**src/rtl/lif_sched_pkg.sv**
```systemverilog
// Shared types and helpers for the LIF timestep scheduler.
// State encoding, memory-port select values and a spike-word popcount.
package lif_sched_pkg;

    typedef enum logic [2:0] {
        ST_IDLE     = 3'd0,
        ST_SYN_GO   = 3'd1,
        ST_SYN_REL  = 3'd2,
        ST_LIF_GO   = 3'd3,
        ST_LIF_REL  = 3'd4,
        ST_STEP_END = 3'd5,
        ST_DRAIN    = 3'd6,
        ST_FINISH   = 3'd7
    } sched_state_t;

    localparam logic SEL_SYN = 1'b0;
    localparam logic SEL_LIF = 1'b1;

    // Spike words up to this width are zero-extended before counting.
    localparam int POP_MAX_W = 64;

    function automatic logic [6:0] popcount(input logic [POP_MAX_W-1:0] v);
        logic [6:0] c;
        c = '0;
        for (int i = 0; i < POP_MAX_W; i++) begin
            c = c + {6'd0, v[i]};
        end
        return c;
    endfunction

endpackage

```
**src/rtl/lif_sched_watchdog.sv**
```systemverilog
// Per-phase watchdog: clearable up-counter that flags when it reaches a limit.
// Zero latency on the expiry compare; a limit of zero never expires.
module lif_sched_watchdog #(
    parameter int CNT_W = 20
) (
    input  logic             clk,
    input  logic             rst_n,
    input  logic             load,
    input  logic             en,
    input  logic [CNT_W-1:0] limit,
    output logic             expired
);

    logic [CNT_W-1:0] cnt;

    always_ff @(posedge clk) begin
        if (!rst_n) begin
            cnt <= '0;
        end else if (load) begin
            cnt <= '0;
        end else if (en) begin
            cnt <= cnt + 1'b1;
        end
    end

    assign expired = (limit != '0) && (cnt == limit);

endmodule

```
**src/rtl/lif_step_scheduler.sv**
```systemverilog
// Sequences synapse then LIF engines per timestep, owns the current-memory mux
// and reports per-step spike totals; abort/timeout drain engines before done.
module lif_step_scheduler
    import lif_sched_pkg::*;
#(
    parameter int ADDRW      = 12,
    parameter int PACK_WIDTH = 8,
    parameter int STEP_W     = 16,
    parameter int TMO_W      = 20
) (
    input  logic                clk,
    input  logic                rst_n,
    input  logic                i_run,
    input  logic [STEP_W-1:0]   i_num_steps,
    input  logic [TMO_W-1:0]    i_timeout,
    input  logic                i_abort,
    output logic                o_busy,
    output logic                o_done,
    output logic                o_err_timeout,
    output logic                o_aborted,
    output logic [STEP_W-1:0]   o_step_idx,
    output logic                o_syn_start,
    input  logic                i_syn_done,
    output logic                o_lif_start,
    input  logic                i_lif_done,
    input  logic                i_spike_valid,
    input  logic                i_spike_ready,
    input  logic [PACK_WIDTH-1:0] i_spike_data,
    output logic [ADDRW:0]      o_step_spikes,
    output logic                o_step_spikes_vld,
    input  logic [ADDRW-1:0]    i_syn_addr,
    input  logic                i_syn_we,
    input  logic [31:0]         i_syn_din,
    input  logic [ADDRW-1:0]    i_lif_addr,
    input  logic                i_lif_we,
    input  logic [31:0]         i_lif_din,
    output logic [ADDRW-1:0]    o_mem_addr,
    output logic                o_mem_we,
    output logic [31:0]         o_mem_din
);

    localparam int            ACC_W   = ADDRW + 1;
    localparam logic [ACC_W-1:0] ACC_MAX = {ACC_W{1'b1}};

    sched_state_t        state, next_state;
    logic                run_q;
    logic [STEP_W-1:0]   num_steps_q;
    logic [TMO_W-1:0]    tmo_q;
    logic [ACC_W-1:0]    acc;
    logic [ACC_W:0]      acc_sum;
    logic [POP_MAX_W-1:0] spike_ext;
    logic                run_rise, in_phase, in_lif, wd_expired, wd_load;
    logic                tmo_hit, abort_hit, beat;
    logic                sel;

    assign run_rise  = i_run && !run_q;
    assign in_phase  = (state == ST_SYN_GO) || (state == ST_SYN_REL) ||
                       (state == ST_LIF_GO) || (state == ST_LIF_REL);
    assign in_lif    = (state == ST_LIF_GO) || (state == ST_LIF_REL);
    assign tmo_hit   = in_phase && wd_expired;
    assign abort_hit = i_abort && (state != ST_IDLE) &&
                       (state != ST_DRAIN) && (state != ST_FINISH);
    assign beat      = in_lif && i_spike_valid && i_spike_ready;

    assign spike_ext = POP_MAX_W'(i_spike_data);
    assign acc_sum   = {1'b0, acc} + (ACC_W + 1)'(popcount(spike_ext));

    always_comb begin
        next_state = state;
        case (state)
            ST_IDLE:     if (run_rise) next_state = (i_num_steps == '0) ? ST_FINISH : ST_SYN_GO;
            ST_SYN_GO:   if (i_syn_done) next_state = ST_SYN_REL;
            ST_SYN_REL:  if (!i_syn_done) next_state = ST_LIF_GO;
            ST_LIF_GO:   if (i_lif_done) next_state = ST_LIF_REL;
            ST_LIF_REL:  if (!i_lif_done) next_state = ST_STEP_END;
            ST_STEP_END: next_state = (o_step_idx == num_steps_q - STEP_W'(1)) ? ST_FINISH : ST_SYN_GO;
            ST_DRAIN:    if (!i_syn_done && !i_lif_done) next_state = ST_FINISH;
            ST_FINISH:   next_state = ST_IDLE;
            default:     next_state = ST_IDLE;
        endcase
        // Stop requests win over normal sequencing; the step report in STEP_END is registered regardless.
        if (tmo_hit || abort_hit) next_state = ST_DRAIN;
    end

    // Counter restarts whenever a new engine phase is entered.
    assign wd_load = (next_state != state) &&
                     ((next_state == ST_SYN_GO) || (next_state == ST_SYN_REL) ||
                      (next_state == ST_LIF_GO) || (next_state == ST_LIF_REL));

    lif_sched_watchdog #(.CNT_W(TMO_W)) u_watchdog (
        .clk     (clk),
        .rst_n   (rst_n),
        .load    (wd_load),
        .en      (in_phase),
        .limit   (tmo_q),
        .expired (wd_expired)
    );

    always_ff @(posedge clk) begin
        if (!rst_n) begin
            state             <= ST_IDLE;
            run_q             <= 1'b0;
            num_steps_q       <= '0;
            tmo_q             <= '0;
            o_step_idx        <= '0;
            o_err_timeout     <= 1'b0;
            o_aborted         <= 1'b0;
            acc               <= '0;
            o_step_spikes     <= '0;
            o_step_spikes_vld <= 1'b0;
        end else begin
            state             <= next_state;
            run_q             <= i_run;
            o_step_spikes_vld <= (state == ST_STEP_END);
            if (state == ST_IDLE && run_rise) begin
                num_steps_q   <= i_num_steps;
                tmo_q         <= i_timeout;
                o_step_idx    <= '0;
                o_err_timeout <= 1'b0;
                o_aborted     <= 1'b0;
            end
            if (tmo_hit) o_err_timeout <= 1'b1;
            if (abort_hit) o_aborted <= 1'b1;
            if (state == ST_STEP_END) begin
                o_step_spikes <= acc;
                if (next_state == ST_SYN_GO) o_step_idx <= o_step_idx + 1'b1;
            end
            if (next_state == ST_SYN_GO && state != ST_SYN_GO) begin
                acc <= '0;
            end else if (beat) begin
                acc <= (acc_sum > {1'b0, ACC_MAX}) ? ACC_MAX : acc_sum[ACC_W-1:0];
            end
        end
    end

    assign o_busy      = (state != ST_IDLE);
    assign o_done      = (state == ST_FINISH);
    assign o_syn_start = (state == ST_SYN_GO);
    assign o_lif_start = (state == ST_LIF_GO);

    assign sel        = in_lif ? SEL_LIF : SEL_SYN;
    assign o_mem_addr = (sel == SEL_LIF) ? i_lif_addr : i_syn_addr;
    assign o_mem_din  = (sel == SEL_LIF) ? i_lif_din  : i_syn_din;
    assign o_mem_we   = (sel == SEL_LIF) ? i_lif_we   : i_syn_we;

endmodule

```
**config.mk**
```make
export PLATFORM = asap7
export DESIGN_NAME = lif_step_scheduler
export DESIGN_NICKNAME = d
export VERILOG_FILES = /design/src/rtl/lif_sched_pkg.sv /design/src/rtl/lif_sched_watchdog.sv /design/src/rtl/lif_step_scheduler.sv
export SDC_FILE = /design/constraint.sdc
export NUM_CORES = 1
export LEC_CHECK = 0
export BUFFER_PORTS_ARGS = -buffer_cell BUFx2_ASAP7_75t_R
export CAP_MARGIN = 20
export CORE_MARGIN = 1.5
export CORE_UTILIZATION = 45
export CORNER = BC
export CTS_CLUSTER_DIAMETER = 20
export DETAILED_ROUTE_END_ITERATION = 8
export PLACE_DENSITY = 0.74
export SETUP_SLACK_MARGIN = 10.0
export SLEW_MARGIN = 15
export SYNTH_ARGS = -nofsm -noshare
export SYNTH_HDL_FRONTEND = slang
export SYNTH_SLANG_ARGS = --single-unit
```
**constraint.sdc**
```tcl
# times in ps, capacitances in fF
create_clock -name clk -period 540 [get_ports clk]
set_clock_uncertainty 10 [all_clocks]
set_input_delay 108 -clock clk [delete_from_list [all_inputs] [get_ports clk]]
set_output_delay 108 -clock clk [all_outputs]
set_load 2 [all_outputs]
```
Word level (Yosys, flattened, before mapping)
Cells that the tools add are included.
{"block": "word_totals", "reg_bits": 105, "inputBits": 142, "wordCells": 93}
{"block": "classes", "n_addsub": 11, "magnitude_cmp": 1, "eq_ne": 17, "n_mux": 21, "bitwise": 1, "n_reduce_logical": 31}
{"operator": "16-bit 2-to-1 mux", "n": 3}
{"operator": "32-bit 2-to-1 mux", "n": 1}
{"operator": "3-bit 2-to-1 mux", "n": 9}
{"operator": "3-bit case mux with 8 select lines", "n": 1}
{"operator": "20-bit by 1-bit adder with 20-bit output (second input constant)", "n": 1}
{"operator": "20-bit equality test", "n": 1}
{"operator": "20-bit nonzero test", "n": 1}
{"operator": "16-bit by 1-bit adder with 16-bit output (second input constant)", "n": 1}
{"operator": "16-bit equality test", "n": 1}
{"operator": "16-bit zero test", "n": 1}
{"operator": "16-bit by 1-bit subtractor with 16-bit output (second input constant)", "n": 1}
{"operator": "3-bit equality test (second input constant)", "n": 5}
{"operator": "13-bit by 7-bit adder with 14-bit output", "n": 1}
{"operator": "14-bit by 13-bit greater-than comparator with 1-bit output (second input constant)", "n": 1}
{"operator": "13-bit 2-to-1 mux", "n": 1}
{"operator": "3-bit by 2-bit equality test with 1-bit output (second input constant)", "n": 4}
{"operator": "1-bit logical AND", "n": 12}
{"operator": "12-bit 2-to-1 mux", "n": 1}
{"operator": "1-bit logical OR", "n": 8}
{"operator": "6-bit by 1-bit adder with 7-bit output", "n": 1}
{"operator": "7-bit by 1-bit adder with 7-bit output", "n": 1}
{"operator": "5-bit by 1-bit adder with 6-bit output", "n": 1}
{"operator": "3-bit by 1-bit equality test with 1-bit output (second input constant)", "n": 2}
{"operator": "3-bit inequality test (second input constant)", "n": 2}
{"operator": "other kinds (13)", "n": 21}

Longest topological paths before layout
Gate-level depths: netlist of the first run.
{"block": "depth", "word_depth": 13, "ltp_mapped": 15}

By module
A second synthesis of the first run with hierarchy kept.
{"block": "unflattened", "hier_cells": 803, "hier_area_um2": 99.465}
{"module": "lif_step_scheduler", "n_inst": 1, "cells_each": 667, "area_per_inst_um2": 80.729, "seq_area_each_um2": 24.786}
{"module": "lif_sched_watchdog", "n_inst": 1, "cells_each": 136, "area_per_inst_um2": 18.735, "seq_area_each_um2": 5.832}

Worst setup path before layout of the first run
No wires, ideal clock.
{"block": "synth_timing", "path_kind": "input to register", "startpoint": "input i_spike_data[1]", "endpoint": "register acc[0]", "arrival_time_ps": 487.8, "slack_ps": 27.1, "stages": 15, "path_buffers": 0, "path_cell_list": "INVx1 > FAx1 > FAx1 > INVx1 > FAx1 > INVx1 > FAx1 > MAJx2 > OA22x2 > OR2x2 > OA211x2 > AO211x2 > OR3x1 > NOR2x1 > OA21x2"}
{"block": "synth_between", "elab_chain_cells": 10}
{"item": "start: declaration", "line_no": "lif_step_scheduler.sv:28", "text": "input logic [PACK_WIDTH-1:0] i_spike_data,"}
{"item": "1-bit by 1-bit adder with 2-bit output *", "line_no": "lif_sched_pkg.sv:26", "text": "c = c + {6'd0, v[i]};"}
{"item": "2-bit by 1-bit adder with 3-bit output *", "line_no": "lif_sched_pkg.sv:26"}
{"item": "3-bit by 1-bit adder with 4-bit output *", "line_no": "lif_sched_pkg.sv:26"}
{"item": "4-bit by 1-bit adder with 5-bit output *", "line_no": "lif_sched_pkg.sv:26"}
{"item": "5-bit by 1-bit adder with 6-bit output *", "line_no": "lif_sched_pkg.sv:26"}
{"item": "6-bit by 1-bit adder with 7-bit output *", "line_no": "lif_sched_pkg.sv:26"}
{"item": "7-bit by 1-bit adder with 7-bit output *", "line_no": "lif_sched_pkg.sv:26"}
{"item": "13-bit by 7-bit adder with 14-bit output *", "line_no": "lif_step_scheduler.sv:66", "text": "assign acc_sum = {1'b0, acc} + (ACC_W + 1)'(popcount(spike_ext));"}
{"item": "14-bit by 13-bit greater-than comparator with 1-bit output", "line_no": "lif_step_scheduler.sv:131", "text": "acc <= (acc_sum > {1'b0, ACC_MAX}) ? ACC_MAX : acc_sum[ACC_W-1:0];"}
{"item": "13-bit 2-to-1 mux *", "line_no": "lif_step_scheduler.sv:131"}
{"item": "end signal: assignment", "line_no": "lif_step_scheduler.sv:131"}
{"item": "end: declaration", "line_no": "lif_step_scheduler.sv:49", "text": "logic [ACC_W-1:0] acc;"}
Mark *: on every way between the ends. The rest lies on a longest branch, timed or not.
A chain may end at the register's enable or synchronous reset.

Final worst setup path of the first run
{"block": "layout_timing", "startpoint": "input i_spike_data[0]", "endpoint": "register acc[0]"}
Same word-level chain as after synthesis.

==> impl_metrics.toml, run 1 <==
[cells_and_area]
regArea_um2 = 30.6
fillerInstances = 1229
syn_to_final_growth_pct = 16.2
layout.nets = 1166
drive_above_1_share_pct = 47.6
multi_input_area_um2 = 64.3
postLayoutCoreUtil_pct = 53.4
diodes = 0

[worst_hold_path]
hold_path_end = "o_step_spikes[11]"
hold_path_class = "flop to flop"
min_path_cells = 2
min-delay-start = "o_step_spikes[11]"

[synthesis]
synth_commonest_cells = "105 x DFFHQNx1, 76 x AND3x1, 76 x INVx1"
yosysSeqAreaShare_pct = 29.7
synth_top_area_share_pct = 29.7
synthArstFlopShare_pct = 0
synth_warnings = 1
avgSynthCellArea_um2 = 0.123
yosysMostFrequentCell = "DFFHQNx1"
synth_largest_area_cell = "DFFHQNx1"
synth_nets = 986
yosys_most_used_dff = "DFFHQNx1"
syn_area_um2 = 103
synth_area_leaders = "DFFHQNx1 30%, OA211x2 7.7%, AND3x1 6.4%"
syn_inst = 839
ys_types = 41
synth-seq-cells = 105

[clock_tree]
htree_levels = 3
post-cts-setup-buffers = 0
path_clk_slew_ps = 23
cts_inserted_buffers = 9
cts_sinks = 105
postCtsHoldBufs = 0
cts_tree = "done"
clockBufferDepth = 2
clkLatencyLatePin_ps = 52
cts_resized = 0
clk_root_buffer_cell = "BUFx4"

[setup_path]
cp_top_family = "adder cells"
critPathRequiredTime_ps = 573
cp.arrival_ps = 534
r2r_setup_slack_ps = 99
path_class = "input port to flop"
r2r_start = "acc[0]"
cp_common_cell = "FAx1"
slowest_delay_ps = 68
path_max_fanout = 9
r2r_cells = 15
cp-end-kind = "flop"
start_kind = "input port"
crit_chain = "BUFx2 > INVx1 > FAx1 > FAx1 > INVx1 > FAx1 > INVx1 > FAx1 > MAJx2 > OA22x2 > OR2x2 > OA211x2 > AO211x2 > OR3x1 > NOR2x1 > OA21x2"
r2r-end = "acc[11]"
cp.buffers_inverters = 4
critical_path.slowest_cell = "FAx1"

[power]
peakVddDrop_mv = 3.33
power_mw = 1.37
powerDensity_nw_per_um2 = 11400
leakage_nw = 80.7

[detailed_routing]
drt_drc_violations_left = 0
drtIter0Drc = 235
routedWlPerCell_um = 2.25
ant_nets = 0
wl_um = 2550
via_count = 8344
detail_route.first_pass.iterations = 4
vias_per_cell = 7.36

[floorplanning]
core.rowCount = 55
initial_core_util_pct = 45.9
ios = 223
die-area_um2 = 329
core_um2 = 225
die_w_um = 18.1
die_h_um = 18.1

[place]
place.gp.congestion = 0.573
io_buffers = 222
dp_slack_ps = -18.9
dp.final_hpwl_um = 1970

[timing]
hold_viol = 0
rsz0062_at_grt = "false"
setup_viol = 0
final_max_slew_viol_count = 0
layout_min_cycle_time_ps = 501
finalHoldWorstSlack_ps = 42.5
timing.slew.headroom_pct = 23.9
max_freq_mhz = 2000
min_period_over_period_pct = 92.8
finalWorstSetupSlack_ps = 38.7
tightestPinTransition_ps = 243

[global_routing]
grt_use_total_pct = 9.00
grt_pass1_vias = 7495
grt_overflow = 0
grt_pass1_wl_um = 3860
grt_max_degree = 94

[job]
cap_violations = 0

[outcome]
outcome = "complete, no violations"
metal layers:
layer,vias up,global-route usage [%],wire [um]
M7,-,0,0
M1,3303,-,-
M4,115,3.77,325
M5,0,2.29,109
M2,4396,21.4,996
M6,0,0,0
M3,530,16.7,1120
power by group:
group,total [mW],leakage (nW),switching (mW),internal [mW]
sequential,0.421,17.2,0.0590,0.362
combinational,0.785,62.3,0.391,0.394
clock,0.161,1.19,0.107,0.0541
total,1.37,80.7,0.556,0.810
worst reg2reg max path: stages, from the launching register on:
cell and delay, ps:
DFFHQNx1 49, INVx1 17, FAx1 62, INVx1 13, FAx1 65, INVx1 14
FAx1 21, MAJx2 25, OA22x2 17, OR2x2 15, OA211x2 29, AO211x2 22
OR3x1 25, BUFx3 18, OR4x1 27, AND3x1 13
sequential cells by signal, summed over array words and instances, names as in the netlist:
register	count
num_steps_q	16
acc	13
state	3
run_q	1
tmo_q	20
o_step_spikes	13
o_step_idx	16
u_watchdog.cnt	20
o_step_spikes_vld	1
o_aborted	1
o_err_timeout	1
final cells by class:
type | instances | area share [%]
well taps | 110 | 2.68
clock buffers | 11 | 0.925
inverters | 76 | 2.77
clock inverters | 5 | 0.402
flip-flops and latches | 105 | 25.6
repair buffers | 229 | 14.0
multi-input cells | 598 | 53.6
how the worst max path moves through the flow:
stage,depth (start not counted),endpoint,from,slack [ps]
after floorplan,15,acc[0],i_spike_data[1],27
after global placement,16,acc[6],i_spike_data[1],-6
after detailed placement,16,acc[0],i_spike_data[1],-19
after CTS,17,acc[11],i_spike_data[1],42
after global routing,16,acc[0],i_spike_data[1],27
final,16,acc[0],i_spike_data[0],39
cell families (layout without fill, tap and decap cells):
kind of cell | Yosys count | in the layout | share of synthesized area (%)
xor gates and xnor gates | 51 | 51 | 7.99
AOI/OAI and AO/OA | 227 | 227 | 24.1
DFF | 105 | 105 | 29.7
and+or+nand+nor | 312 | 312 | 28.8
buffers and inverters | 136 | 321 | 7.95
adders and majority gates | 8 | 8 | 1.37
metrics by stage:
stage          area, um2  std cells  TNS, ps
2_1_floorplan        103        839        0
3_3_place_gp         118       1118    -65.9
3_5_place_dp         118       1118     -214
4_1_cts              120       1134        0
5_1_grt              120       1134        0
6_report             120       1134        0
cell usage in the layout, fill, tap and decap left out, drive strengths merged:
cell    netlist  final
AND5         10     10
AND4         16     16
AO21         60     60
AND3         76     76
OR4          15     15
OR2          25     25
AO211         2      2
OA33          2      2
AOI21         6      6
AOI211        2      2
OA21         55     55
NOR2         27     27
AOI22         8      8
OAI22         3      3
FA            5      5
OA211        68     68
DFFHQN      105    105
INV          76     81
AND2         32     32
AO22         10     10
OR3          30     30
NOR3          6      6
OA22          1      1
OR5          11     11
NAND2        59     59
OAI21         8      8
BUF          60    240
XNOR2        27     27
XOR2         24     24
AO221         2      2
MAJ           3      3
NAND3         5      5
(Power assumes the default switching activity.)
==> run 2, diff against run 1 <==
--- a/config.mk
+++ b/config.mk
@@ -5,6 +5,7 @@
 export SDC_FILE = /design/constraint.sdc
 export NUM_CORES = 1
 export LEC_CHECK = 0
+export ABC_AREA = 1
 export BUFFER_PORTS_ARGS = -buffer_cell BUFx2_ASAP7_75t_R
 export CAP_MARGIN = 20
 export CORE_MARGIN = 1.5
@@ -12,7 +13,7 @@
 export CORNER = BC
 export CTS_CLUSTER_DIAMETER = 20
 export DETAILED_ROUTE_END_ITERATION = 8
-export PLACE_DENSITY = 0.74
+export PLACE_DENSITY = 0.73
 export SETUP_SLACK_MARGIN = 10.0
 export SLEW_MARGIN = 15
 export SYNTH_ARGS = -nofsm -noshare
==> run 2 against run 1 <==
  * First-iteration DRC count is 39% lower
  * Die area is 6.0% higher
  * Worst setup slack improved by 23 ps
  * Worst hold slack worse by 12 ps
  * Non-clock buffer count decreased by 1
  * Critical endpoint is now o_mem_din[18]
==> impl_metrics.toml, run 2 <==
[worst_hold_path]
hold_path_class = "flop to flop"

[synthesis]
syn_inst = 925
synth_nets = 1072
synth-seq-cells = 105
synth-simple-area-share_pct = 30.7
avgSynthCellArea_um2 = 0.119
yosysMostFrequentCell = "INVx1"
synth_commonest_cells = "114 x INVx1, 105 x DFFHQNx1, 95 x NOR2x1"
synth_area_leaders = "DFFHQNx1 28%, OA21x2 7.8%, XOR2x2 7.5%"
synth_fa_ha_area_share_pct = 1.04
synth_top_area_share_pct = 27.7
synthArstFlopShare_pct = 0
yosysSeqAreaShare_pct = 27.7
synth_compound_area_share_pct = 22.6
yosys_most_used_dff = "DFFHQNx1"
ys_types = 41
syn_area_um2 = 111
synth_comb_area_leader = "simple AND/OR/NAND/NOR gates"
synth-xor-area-share_pct = 9.77
synth_largest_area_cell = "DFFHQNx1"
synth_warnings = 1

[detailed_routing]
via_count = 8351
m3_length_um = 1150
drt_drc_violations_left = 0
detail_route.first_pass.iterations = 4
ant_nets = 0
vias_per_cell = 6.74
wl_m4_um = 313
wl_um = 2650
drtIter0Drc = 144
wl_m2_um = 1120
routedWlPerCell_um = 2.14

[power]
clockPowerShare_pct = 11.8
leakage_nw = 85.5
switching_share_pct = 45.5
powerDensity_nw_per_um2 = 14100
p_switching_mw = 0.831
power_frac_comb_pct = 64.2
intPower_mw = 0.997
peakVddDrop_mv = 6.96
p_seq_share_pct = 24.0
power_mw = 1.83

[clock_tree]
cts_inserted_buffers = 9
htree_levels = 3
clockBufferDepth = 2
cts_tree = "done"
cts_resized = 0
clkLatencyLatePin_ps = 52
cts_sinks = 105
post-cts-setup-buffers = 0
path_clk_slew_ps = 24
postCtsHoldBufs = 0
clk_root_buffer_cell = "BUFx4"

[cells_and_area]
layout.nets = 1267
drive_above_1_share_pct = 45.3
layout_common_cells = "222 x BUFx2, 114 x INVx1, 105 x DFFHQNx1"
final_common_cell = "BUFx2"
reg_top3 = "tmo_q (20), u_watchdog.cnt (20)"
diodes = 0
syn_to_final_growth_pct = 17.3

[job]
cap_violations = 0

[timing]
final_max_slew_viol_count = 0
finalSetupTns_ps = 0
tightestPinTransition_ps = 180
setup_viol = 0
max_freq_mhz = 2090
rsz0062_at_grt = "false"
min_period_over_period_pct = 88.5
hold_viol = 0
timing.slew.headroom_pct = 43.8
layout_min_cycle_time_ps = 478

[floorplanning]
ios = 223
die_w_um = 18.7
die_h_um = 18.7
die-area_um2 = 349
core_um2 = 241
initial_core_util_pct = 45.9
core.rowCount = 57

[setup_path]
path_class = "flop to primary output"
cp.arrival_ps = 360
critPathRequiredTime_ps = 422
start_kind = "flop"
path_max_fanout = 47
cp-end-kind = "primary output"

[outcome]
outcome = "complete, no violations"

[global_routing]
grt_overflow = 0
grt_pass1_vias = 7765
grt_max_degree = 62
grt_use_total_pct = 9.04
grt_pass1_wl_um = 4050

[place]
dp.final_hpwl_um = 2150
io_buffers = 222
place.gp.congestion = 0.563
run 2: cell types whose count changed after synthesis, moves of 36 or more:
cell / change
OA211x2: -46
NAND2x1: +36
AND3x1: -56
NOR2x1: +69
INVx1: +38
AND2x2: +37
run 2: area by class of cell:
cell class                 count  area (um2)
fill                        1319         111
multi-input combinational    653        70.8
sequential                   105        30.6
timing repair buffer         228        16.7
inverter                     123        5.63
tap                          114        3.32
clock buffer                  14        2.17
clock inverter                 2       0.437
run 2: worst max-delay path, cell delays in order (launching register included):
cell and delay (ps):
DFFHQNx1 61, INVx2 18, NAND2x1 20, INVx1 10, NOR2x1 8, BUFx3 38
INVx1 64, BUFx3 44, AO21x1 24, BUFx2 17
run 2: logic make-up after synthesis:
| kind of cell | Yosys count |
|---|---|
| flip-flops | 105 |
| XOR/XNOR | 67 |
| AO/OA/AOI/OAI | 234 |
| AND/OR/NAND/NOR | 346 |
| buffers and inverters | 167 |
| adder cells (fa/ha/maj) | 6 |
run 2: stage by stage:
step                      utilization (%)  instances  hold WS [ps]  instance area (um2)  setup WS, ps
final                                53.8       1239          30.5                  130          61.9
after global routing                 53.8       1239          32.8                  130          42.3
after CTS                            53.8       1239          30.7                  130          59.5
after detailed placement             52.7       1223          30.4                  127          62.2
after global placement               52.7       1223          29.9                  127          69.1
after floorplan                         -        925          28.9                  111          90.2
run 2: path summary, 6_finish.rpt:
kind,slack (ps),from,to,cells after the start
max,62,state[2],o_mem_din[18],9
min,31,num_steps_q[7],num_steps_q[7],1
max reg2reg,133,state[1],acc[7],9
min reg2reg,31,num_steps_q[7],num_steps_q[7],1
run 2: routing by layer:
layer / part of all wire, % / GRT usage (%)
M7: 0 / 0
M6: 0 / 0
M5: 2.5 / 2.17
M4: 12 / 2.51
M3: 43 / 16.8
M2: 42 / 22.6
run 2: power groups by stage:
stage | combinational, mW | sequential [mW] | clock [mW]
2_1_floorplan | 1.02 | 0.433 | 0
3_3_place_gp | 1.17 | 0.451 | 0
3_5_place_dp | 1.17 | 0.451 | 0
4_1_cts | 1.18 | 0.438 | 0.218
5_1_grt | 1.23 | 0.442 | 0.226
6_report | 1.17 | 0.438 | 0.216
